This run uses the IHP SG13G2 PDK with a modified .lib file. The gates' delay, capacitance and power values were changed, so the results differ from those of the original IHP SG13G2. The other PDK files (.lef, .gds, wire RC) are unchanged.

$ cat config.mk
export PLATFORM = ihp-sg13g2
export DESIGN_NAME = smc_regif_lite
export DESIGN_NICKNAME = d
export VERILOG_FILES = /design/src/rtl/smc_regif_lite.sv
export SDC_FILE = /design/constraint.sdc
export NUM_CORES = 1
export LEC_CHECK = 0
export ABC_AREA = 1
export BUFFER_PORTS_ARGS = -buffer_cell sg13g2_buf_4
export CAP_MARGIN = 20
export CORE_AREA = 24 24 87 90
export CTS_CLUSTER_DIAMETER = 100
export DETAILED_ROUTE_END_ITERATION = 10
export DIE_AREA = 0 0 111 114
export LIB_FILES = /design/modified/sg13g2_stdcell_typ_1p20V_25C.lib
export SETUP_SLACK_MARGIN = 0.4
export SYNTH_ARGS = -nofsm -noshare
export SYNTH_HDL_FRONTEND = slang
export SYNTH_SLANG_ARGS = --single-unit
$ cat constraint.sdc
create_clock -name hclk -period 0.8 [get_ports hclk]
set_input_delay 0.04 -clock hclk [delete_from_list [all_inputs] [get_ports hclk]]
set_output_delay 0.04 -clock hclk [all_outputs]
set_load 0.005 [all_outputs]
$ cat src/rtl/smc_regif_lite.sv
// AHB-lite front end for the SMC lite config register: registered select, read mux, ERROR on writes.
// Optional feature macro SMC_REGIF_WR_ERR_EN: when defined, writes get a two-cycle ERROR response.
module smc_regif_lite #(
  parameter int                ADDR_W     = 8,
  parameter logic [ADDR_W-1:0] CFG_OFFSET = 8'h00
) (
  input  logic              hclk,
  input  logic              sys_reset,
  input  logic              hsel,
  input  logic [1:0]        htrans,
  input  logic              hwrite,
  input  logic [ADDR_W-1:0] haddr,
  input  logic              hready_in,
  input  logic [31:0]       cfg_rdata,
  output logic              selreg,
  output logic [31:0]       hrdata,
  output logic              hready_out,
  output logic [1:0]        hresp
);

  localparam logic [1:0] RESP_OKAY  = 2'b00;
  localparam logic [1:0] RESP_ERROR = 2'b01;

  typedef enum logic [1:0] {
    S_IDLE = 2'd0,
    S_RD   = 2'd1
`ifdef SMC_REGIF_WR_ERR_EN
    ,
    S_ERR1 = 2'd2,
    S_ERR2 = 2'd3
`endif
  } state_t;

  state_t r_state;
  state_t w_state_next;
  logic   r_selreg;
  logic   w_selreg_next;
  logic   w_acc;
  logic   w_hit;
  logic   w_unused;

  assign w_acc    = hsel & htrans[1] & hready_in;
  assign w_hit    = (haddr[ADDR_W-1:2] == CFG_OFFSET[ADDR_W-1:2]);
  assign w_unused = &{1'b0, haddr[1:0], htrans[0]};

  always_ff @(posedge hclk or posedge sys_reset) begin
    if (sys_reset) begin
      r_state  <= S_IDLE;
      r_selreg <= 1'b0;
    end else begin
      r_state  <= w_state_next;
      r_selreg <= w_selreg_next;
    end
  end

  // IDLE, RD and ERR2 all accept a new address phase the same way.
  always_comb begin
    w_state_next = S_IDLE;
    case (r_state)
`ifdef SMC_REGIF_WR_ERR_EN
      S_ERR1: w_state_next = S_ERR2;
`endif
      default: begin
        if (w_acc && !hwrite) begin
          w_state_next = S_RD;
`ifdef SMC_REGIF_WR_ERR_EN
        end else if (w_acc && hwrite) begin
          w_state_next = S_ERR1;
`endif
        end else begin
          w_state_next = S_IDLE;
        end
      end
    endcase
    w_selreg_next = (w_state_next == S_RD) && w_hit;
  end

  always_comb begin
    hready_out = 1'b1;
    hresp      = RESP_OKAY;
    case (r_state)
`ifdef SMC_REGIF_WR_ERR_EN
      S_ERR1: begin
        hready_out = 1'b0;
        hresp      = RESP_ERROR;
      end
      S_ERR2: begin
        hready_out = 1'b1;
        hresp      = RESP_ERROR;
      end
`endif
      default: begin
        hready_out = 1'b1;
        hresp      = RESP_OKAY;
      end
    endcase
  end

  assign selreg = r_selreg;
  assign hrdata = ((r_state == S_RD) && r_selreg) ? cfg_rdata : 32'h0;

endmodule

$ cat ihp-sg13g2_excerpts/config.mk
# From ihp-sg13g2/config.mk (excerpt)
# A value set with ?= is a default, which the design's own settings replace.
export DONT_USE_CELLS += \
sg13g2_lgcp_1 \
sg13g2_sighold \
sg13g2_slgcp_1 \
sg13g2_dfrbp_2
export CORE_MARGIN ?= 17.5
export PLACE_DENSITY ?= 0.65
export MIN_ROUTING_LAYER    ?= Metal2
export MAX_ROUTING_LAYER    ?= Metal5
$ cat ihp-sg13g2_excerpts/tech.lef
# From ihp-sg13g2/lef/sg13g2_tech.lef (excerpt)
LAYER Metal1
  TYPE ROUTING ;
  DIRECTION HORIZONTAL ;
  PITCH 0.42 ;
  WIDTH 0.16 ;
END Metal1
LAYER Metal2
  TYPE ROUTING ;
  DIRECTION VERTICAL ;
  PITCH 0.48 ;
  WIDTH 0.20 ;
END Metal2
LAYER Metal3
  TYPE ROUTING ;
  DIRECTION HORIZONTAL ;
  PITCH 0.42 ;
  WIDTH 0.20 ;
END Metal3
LAYER Metal4
  TYPE ROUTING ;
  DIRECTION VERTICAL ;
  PITCH 0.48 ;
  WIDTH 0.20 ;
END Metal4
LAYER Metal5
  TYPE ROUTING ;
  DIRECTION HORIZONTAL ;
  PITCH 0.42 ;
  WIDTH 0.20 ;
END Metal5
# From ihp-sg13g2/lef/sg13g2_stdcell.lef (excerpt)
SITE CoreSite
  CLASS CORE ;
  SIZE 0.48 BY 3.78 ;
END CoreSite
$ cat ihp-sg13g2_excerpts/setRC.tcl
# From ihp-sg13g2/setRC.tcl (excerpt)
# Resistance in kohm and capacitance in pF, per um of wire. Final timing uses extracted values instead.
set_layer_rc -layer Metal2 -resistance 2.53519E-03 -capacitance 1.69121E-04
set_layer_rc -layer Metal3 -resistance 1.54329E-03 -capacitance 1.82832E-04
set_layer_rc -layer Metal4 -resistance 6.31424E-04 -capacitance 1.66454E-04
set_layer_rc -layer Metal5 -resistance 6.84051E-04 -capacitance 8.57431E-05
set_wire_rc -signal -resistance 2.07259E-03 -capacitance 1.73072E-04
set_wire_rc -clock -resistance 2.48603E-03 -capacitance 1.44812E-04
$ cat ihp-sg13g2_excerpts/modified/cells.lib
/* modified .lib (not the original values) */
/* Excerpt of the modified library that the flow read. Cells: for some kinds of gate, the type with
   the most instances after synthesis. Some cells of the worst setup path after layout are included.
   Some of that path's arcs have their delay table, with only the index points near the path's slews
   and loads. Further tables are examples, with their first few index points only. Other cells,
   attributes and tables are omitted. */
/* /design/modified/sg13g2_stdcell_typ_1p20V_25C.lib (modified) */
library (sg13g2_stdcell_typ_1p20V_25C) {
  delay_model : table_lookup;
  capacitive_load_unit (1,pf);
  leakage_power_unit : "1pW";
  time_unit : "1ns";
  voltage_unit : "1V";
  input_threshold_pct_fall : 50;
  input_threshold_pct_rise : 50;
  nom_voltage : 1.2;
  output_threshold_pct_fall : 50;
  output_threshold_pct_rise : 50;
  slew_lower_threshold_pct_fall : 20;
  slew_lower_threshold_pct_rise : 20;
  slew_upper_threshold_pct_fall : 80;
  slew_upper_threshold_pct_rise : 80;
  power_lut_template (POWER_7x7ds1) {
    variable_1 : input_transition_time;
    variable_2 : total_output_net_capacitance;
  }
  lu_table_template (TIMING_DELAY_7x7ds1) {
    variable_1 : input_net_transition;
    variable_2 : total_output_net_capacitance;
  }
  power_lut_template (passive_POWER_7x1ds1) {
    variable_1 : input_transition_time;
  }
  cell (sg13g2_buf_4) {
    area : 14.5152;
    pin (X) {
      direction : "output";
      function : "A";
      timing () {
        related_pin : "A";
        timing_sense : positive_unate;
        timing_type : combinational;
        cell_rise (TIMING_DELAY_7x7ds1) {
          index_1 ("0.0186, 0.0966, 0.174");
          index_2 ("0.001, 0.0936");
          values ( \
            "0.0517298, 0.106925", \
            "0.0821703, 0.138228", \
            "0.10371, 0.161574" \
          );
        }
        cell_fall (TIMING_DELAY_7x7ds1) {
          index_1 ("0.0186, 0.0966");
          index_2 ("0.001, 0.0936, 0.156");
          values ( \
            "0.0455846, 0.0924516, 0.118303", \
            "0.0728869, 0.12049, 0.146456" \
          );
        }
      }
    }
    pin (A) {
      direction : "input";
      capacitance : 0.00322087;
    }
  }
  cell (sg13g2_buf_8) {
    area : 23.5872;
    cell_leakage_power : 761.959;
    pin (X) {
      direction : "output";
      function : "A";
      timing () {
        related_pin : "A";
        timing_sense : positive_unate;
        timing_type : combinational;
        cell_fall (TIMING_DELAY_7x7ds1) {
          index_1 ("0.0186, 0.0966, 0.174");
          index_2 ("0.001, 0.1872, 0.312");
          values ( \
            "0.0460198, 0.0938663, 0.11994", \
            "0.0731445, 0.121874, 0.147992", \
            "0.091204, 0.141513, 0.167642" \
          );
        }
      }
      internal_power () {
        related_pin : "A";
        rise_power (POWER_7x7ds1) {
          index_1 ("0.0186, 0.0966");
          index_2 ("0.001, 0.1872");
          values ( \
            "0.0265723, 0.0296114", \
            "0.0260489, 0.0281518" \
          );
        }
      }
    }
    pin (A) {
      direction : "input";
      capacitance : 0.00745223;
    }
  }
  cell (sg13g2_dfrbpq_1) {
    area : 48.9888;
    cell_leakage_power : 699.407;
    pin (Q) {
      direction : "output";
      function : "IQ";
      timing () {
        related_pin : "CLK";
        timing_sense : non_unate;
        timing_type : rising_edge;
        cell_rise (TIMING_DELAY_7x7ds1) {
          index_1 ("0.0186, 0.0966");
          index_2 ("0.001, 0.0234");
          values ( \
            "0.0890978, 0.126287", \
            "0.110513, 0.14803" \
          );
        }
      }
    }
    pin (CLK) {
      direction : "input";
      capacitance : 0.00304665;
      internal_power () {
        rise_power (passive_POWER_7x1ds1) {
          index_1 ("0.0186, 0.0966");
          values ( \
            "0.00961072, 0.00927463" \
          );
        }
      }
    }
    pin (D) {
      direction : "input";
      capacitance : 0.00156158;
    }
    pin (RESET_B) {
      direction : "input";
      capacitance : 0.00559533;
    }
    ff (IQ,IQN) {
      clear : "RESET_B'";
      clocked_on : "CLK";
      next_state : "D";
    }
  }
  cell (sg13g2_inv_1) {
    area : 5.4432;
    cell_leakage_power : 104.585;
    pin (Y) {
      direction : "output";
      function : "!(A)";
      timing () {
        related_pin : "A";
        timing_sense : negative_unate;
        timing_type : combinational;
        cell_rise (TIMING_DELAY_7x7ds1) {
          index_1 ("0.0186, 0.0966");
          index_2 ("0.001, 0.0234");
          values ( \
            "0.0150122, 0.0619747", \
            "0.0290784, 0.0929867" \
          );
        }
      }
    }
    pin (A) {
      direction : "input";
      capacitance : 0.00286745;
    }
  }
  cell (sg13g2_nand2_2) {
    area : 10.8864;
    cell_leakage_power : 229.651;
    pin (Y) {
      direction : "output";
      function : "!(A*B)";
      timing () {
        related_pin : "B";
        timing_sense : negative_unate;
        timing_type : combinational;
        cell_fall (TIMING_DELAY_7x7ds1) {
          index_1 ("0.0186, 0.0966");
          index_2 ("0.001, 0.0468");
          values ( \
            "0.0254902, 0.101221", \
            "0.0435902, 0.129316" \
          );
        }
      }
    }
    pin (A) {
      direction : "input";
      capacitance : 0.0041378;
    }
    pin (B) {
      direction : "input";
      capacitance : 0.00422772;
    }
  }
  cell (sg13g2_nor2b_2) {
    area : 12.7008;
    cell_leakage_power : 247.505;
    pin (Y) {
      direction : "output";
      function : "!(A+!B_N)";
      timing () {
        related_pin : "A";
        timing_sense : negative_unate;
        timing_type : combinational;
        cell_rise (TIMING_DELAY_7x7ds1) {
          index_1 ("0.0186, 0.0966, 0.174");
          index_2 ("0.001, 0.0468");
          values ( \
            "0.025192, 0.136873", \
            "0.0420703, 0.165839", \
            "0.0505966, 0.193374" \
          );
        }
      }
      internal_power () {
        related_pin : "B_N";
        rise_power (POWER_7x7ds1) {
          index_1 ("0.0186, 0.0966, 0.174");
          index_2 ("0.001, 0.0468, 0.078");
          values ( \
            "0.00657056, 0.00694449, 0.00692959", \
            "0.00646333, 0.00682361, 0.00682704", \
            "0.0064169, 0.00678373, 0.00678342" \
          );
        }
      }
    }
    pin (A) {
      direction : "input";
      capacitance : 0.00578508;
    }
    pin (B_N) {
      direction : "input";
      capacitance : 0.00273408;
    }
  }
  cell (sg13g2_tiehi) {
    area : 7.2576;
    cell_leakage_power : 81.8732;
    pin (L_HI) {
      direction : "output";
      function : "1";
    }
  }
}
(results with the modified .lib)
# Use of the excerpt's cells after synthesis
# cell_type count total_area_um2
set synth_cell_usage {}
lappend synth_cell_usage {nor2b_2 30 381.0}
lappend synth_cell_usage {buf_8 3 70.8}
lappend synth_cell_usage {dfrbpq_1 2 98.0}
lappend synth_cell_usage {nand2_2 2 21.8}
lappend synth_cell_usage {inv_1 2 10.9}
lappend synth_cell_usage {tiehi 1 7.3}
lappend synth_cell_usage {{other types (7)} 13 105.2}
lappend synth_cell_usage {total 53 694.9}

# Slew, load and delay along the final worst setup path
# With extracted wires. A load is pins plus wire; the timer also models wire resistance, so a delay can differ from the table's value at that load.
dict set report layout_path_start {
  path_type {register -> output}
  launch_clk_at_ns 0.0908
}
# cell_type arc edge_in_out wire_delay_in_ns input_transition_ns load_pF cell_delay_ns out_arrival_ns
set layout_path_arcs {}
lappend layout_path_arcs {dfrbpq_1 {CLK -> Q} {rise -> rise} 0.0000 0.0174 0.0050 0.0953 0.1861}
lappend layout_path_arcs {nand2_2 {B -> Y} {rise -> fall} 0.0000 0.0178 0.0087 0.0381 0.2242}
lappend layout_path_arcs {buf_4 {A -> X} {fall -> fall} 0.0001 0.0285 0.0306 0.0639 0.2882}
lappend layout_path_arcs {buf_8 {A -> X} {fall -> fall} 0.0004 0.0270 0.0564 0.0629 0.3514}
lappend layout_path_arcs {nor2b_2 {A -> Y} {fall -> rise} 0.0008 0.0260 0.0067 0.0408 0.3931}
lappend layout_path_arcs {buf_4 {A -> X} {rise -> rise} 0.0001 0.0371 0.0100 0.0643 0.4574}
dict set report layout_capture {
  t_arrival_ns 0.4576
  required_ns 0.7600
  setup_slack_ns 0.3024
}

(results with the modified .lib)
==> impl_metrics.toml <==
[run_status]
status = "completed"

[synth]
netlist_top_cells_area = "nor2b_2 (55%), dfrbpq_1 (14%), buf_8 (10%)"
synthDominantCellAreaShare_pct = 54.8
synthCells = 53
yosysWarnings = 1
syn_area_um2 = 695
synth_commonest_cells = "nor2b_2 (30), buf_1 (3), buf_8 (3), nor2_1 (3), nor2b_1 (3)"
yosysTopAreaCell = "nor2b_2"
synthFlopType = "dfrbpq_1"
yosysMostFrequentCell = "nor2b_2"
ys_seq_area_share_pct = 14.1
synth-seq-cells = 2
ys_types = 13
syn_avg_cell_area_um2 = 13.1

[global_routing]
globalRouteOverflowTotal = 0
busiest_layer = "Metal2"
globalRouteTotalUtil_pct = 4.57
first_global_vias = 623
grt_use_metal2_pct = 12.3
grt_pass1_wl_um = 5700
use_metal3_pct = 6.76
grt_max_degree = 9
grt_util_metal4_pct = 0
antenna_found_initial = 0

[die]
coreArea_um2 = 3800
taps = 0
boundaryPins = 83
fp-row-count = 16
chipWidth_um = 111
dieArea_um2 = 12700
die_y_um = 114
initial_core_util_pct = 18.3

[timing]
finalHoldViolCount = 0
rsz0062_at_grt = "yes"
drv_fanout = 0
worstMarginPinSlew_ns = 0.0546
fin_crit_sh_pct = 62.2
report.final.slew_viol_count = 0
slew_headroom_pct = 97.8
fmaxAchievable_ghz = 2.01
finalSetupViolCount = 0
min_period_ns = 0.498
hold_slack_ns = 0.0544
fin_tns_setup_ns = 0

[power]
seqPwrFrac_pct = 34.7
power_density_nw_per_um2 = 181
vdd_drop_max_mv = 4.46
p_switching_mw = 0.0581
switching_share_pct = 16.8
leakage_nw = 189
comb_power_share_pct = 39.7
clock_power_share_pct = 25.7
internal_power_mw = 0.287

[worst_setup_path]
cp-start-kind = "register"
end_kind = "primary output"
cp.arrival_ns = 0.46
cp_max_fo = 8
crit_end = "hrdata[28]"
worstPathRequired_ns = 0.76
setup.worst_path.class = "register to primary output"
cp-startpoint = "r_state[0]"

[drt]
route.vias.total = 554
drt_wl_total_um = 4190
drt_iter0_drc = 7
routed_via_density = 4.07
drcViolationCount = 0
wl_per_cell_um = 30.8
first_pass_iters = 2
ant_nets = 0

[cells_and_area]
nNetsFinal = 185
antenna_cells = 0
final_cell_count_no_fill = 136
drive_above_1_share_pct = 89.0
syn_to_final_growth_pct = 174

[clocking]
htree_levels = 1
cts_buffers = 3
cts_max_path_buffers = 2
numClockSinks = 2
cts_tree = "built"
clk_pin_slew_ns = 0.02
cts_root_buf = "buf_2"

[placed_design]
place_inst = 128
routabilityCongestion = 0.613
io_buffers = 76
dp_hpwl_um = 3860

[flow_run]
cap_violations = 0

[min_path]
hp-class = "input pin to register"
==> cell usage in the layout, fill, tap and decap left out <==
cell and count:
buf_4 75, nor2b_2 32, buf_8 6, buf_2 5, nor2_1 3, nand2_2 2
inv_1 2, tielo 2, dfrbpq_1 2, buf_1 2, nand2_1 1, nor2_2 1
nand3_1 1, nor2b_1 1, tiehi 1
==> how the worst min path moves through the flow <==
stage | startpoint | endpoint | slack (ns) | cells past startpoint
5_1_grt | hready_in | r_state[0] | 0.05 | 3
4_1_cts | hready_in | r_state[0] | 0.05 | 3
3_5_place_dp | hready_in | r_state[0] | 0.15 | 3
6_report | hready_in | r_state[0] | 0.05 | 3
3_3_place_gp | hready_in | r_state[0] | 0.15 | 3
2_1_floorplan | hready_in | r_state[0] | 0.1 | 2
==> final cells by class <==
class / count / area, µm²
sequential: 2 / 98.0
timing repair buffer: 85 / 1260
tie: 3 / 21.8
clock buffer: 3 / 27.2
inverter: 2 / 10.9
fill: 232 / 1900
multi-input combinational: 41 / 486
==> critical path, cell delays in order (launching register included) <==
cell	delay, ns
dfrbpq_1	0.10
nand2_2	0.04
buf_4	0.06
buf_8	0.06
nor2b_2	0.04
buf_4	0.06
==> timing repair <==
item                                    CTS  global route
pin swaps                                 1             0
endpoints found under the setup margin   32            32
setup buffers                             5             0
resized for setup                        16             3
hold buffers                              0             0
==> kinds of logic after synthesis <==
family	count (synthesis)	share of synthesized area (%)
buffers and inverters	8	14.9
DFF	2	14.1
and+or+nand+nor	41	68.9
other	2	2.09
==> per-layer routing <==
metal / vias up / share of wire (%) / wire [µm]
Metal3: 0 / 40 / 1680
Metal1: 315 / - / -
Metal4: 0 / 0 / 0
Metal2: 239 / 60 / 2520
Metal5: - / 0 / 0
==> through the flow <==
stage	instance area, µm²	total power, mW	util (%)	setup WS (ns)
finish	1910	0.345	50.1	0.302
floorplan	702	0.172	-	0.474
CTS	1890	0.347	49.6	0.299
global route	1910	0.368	50.1	0.263
global placement	1740	0.253	45.8	0.289
detailed placement	1740	0.255	45.8	0.282
==> flip-flops by register name, indices dropped and copies added (netlist names) <==
register and count:
selreg 1, r_state 1
==> power by group through the flow <==
stage	sequential, mW	clock [mW]	combinational (mW)
detailed placement	0.120	0	0.135
finish	0.120	0.0886	0.137
CTS	0.120	0.0905	0.136
floorplan	0.120	0	0.0511
global placement	0.120	0	0.133
global route	0.120	0.102	0.146
Power figures use the tool's default switching activity.
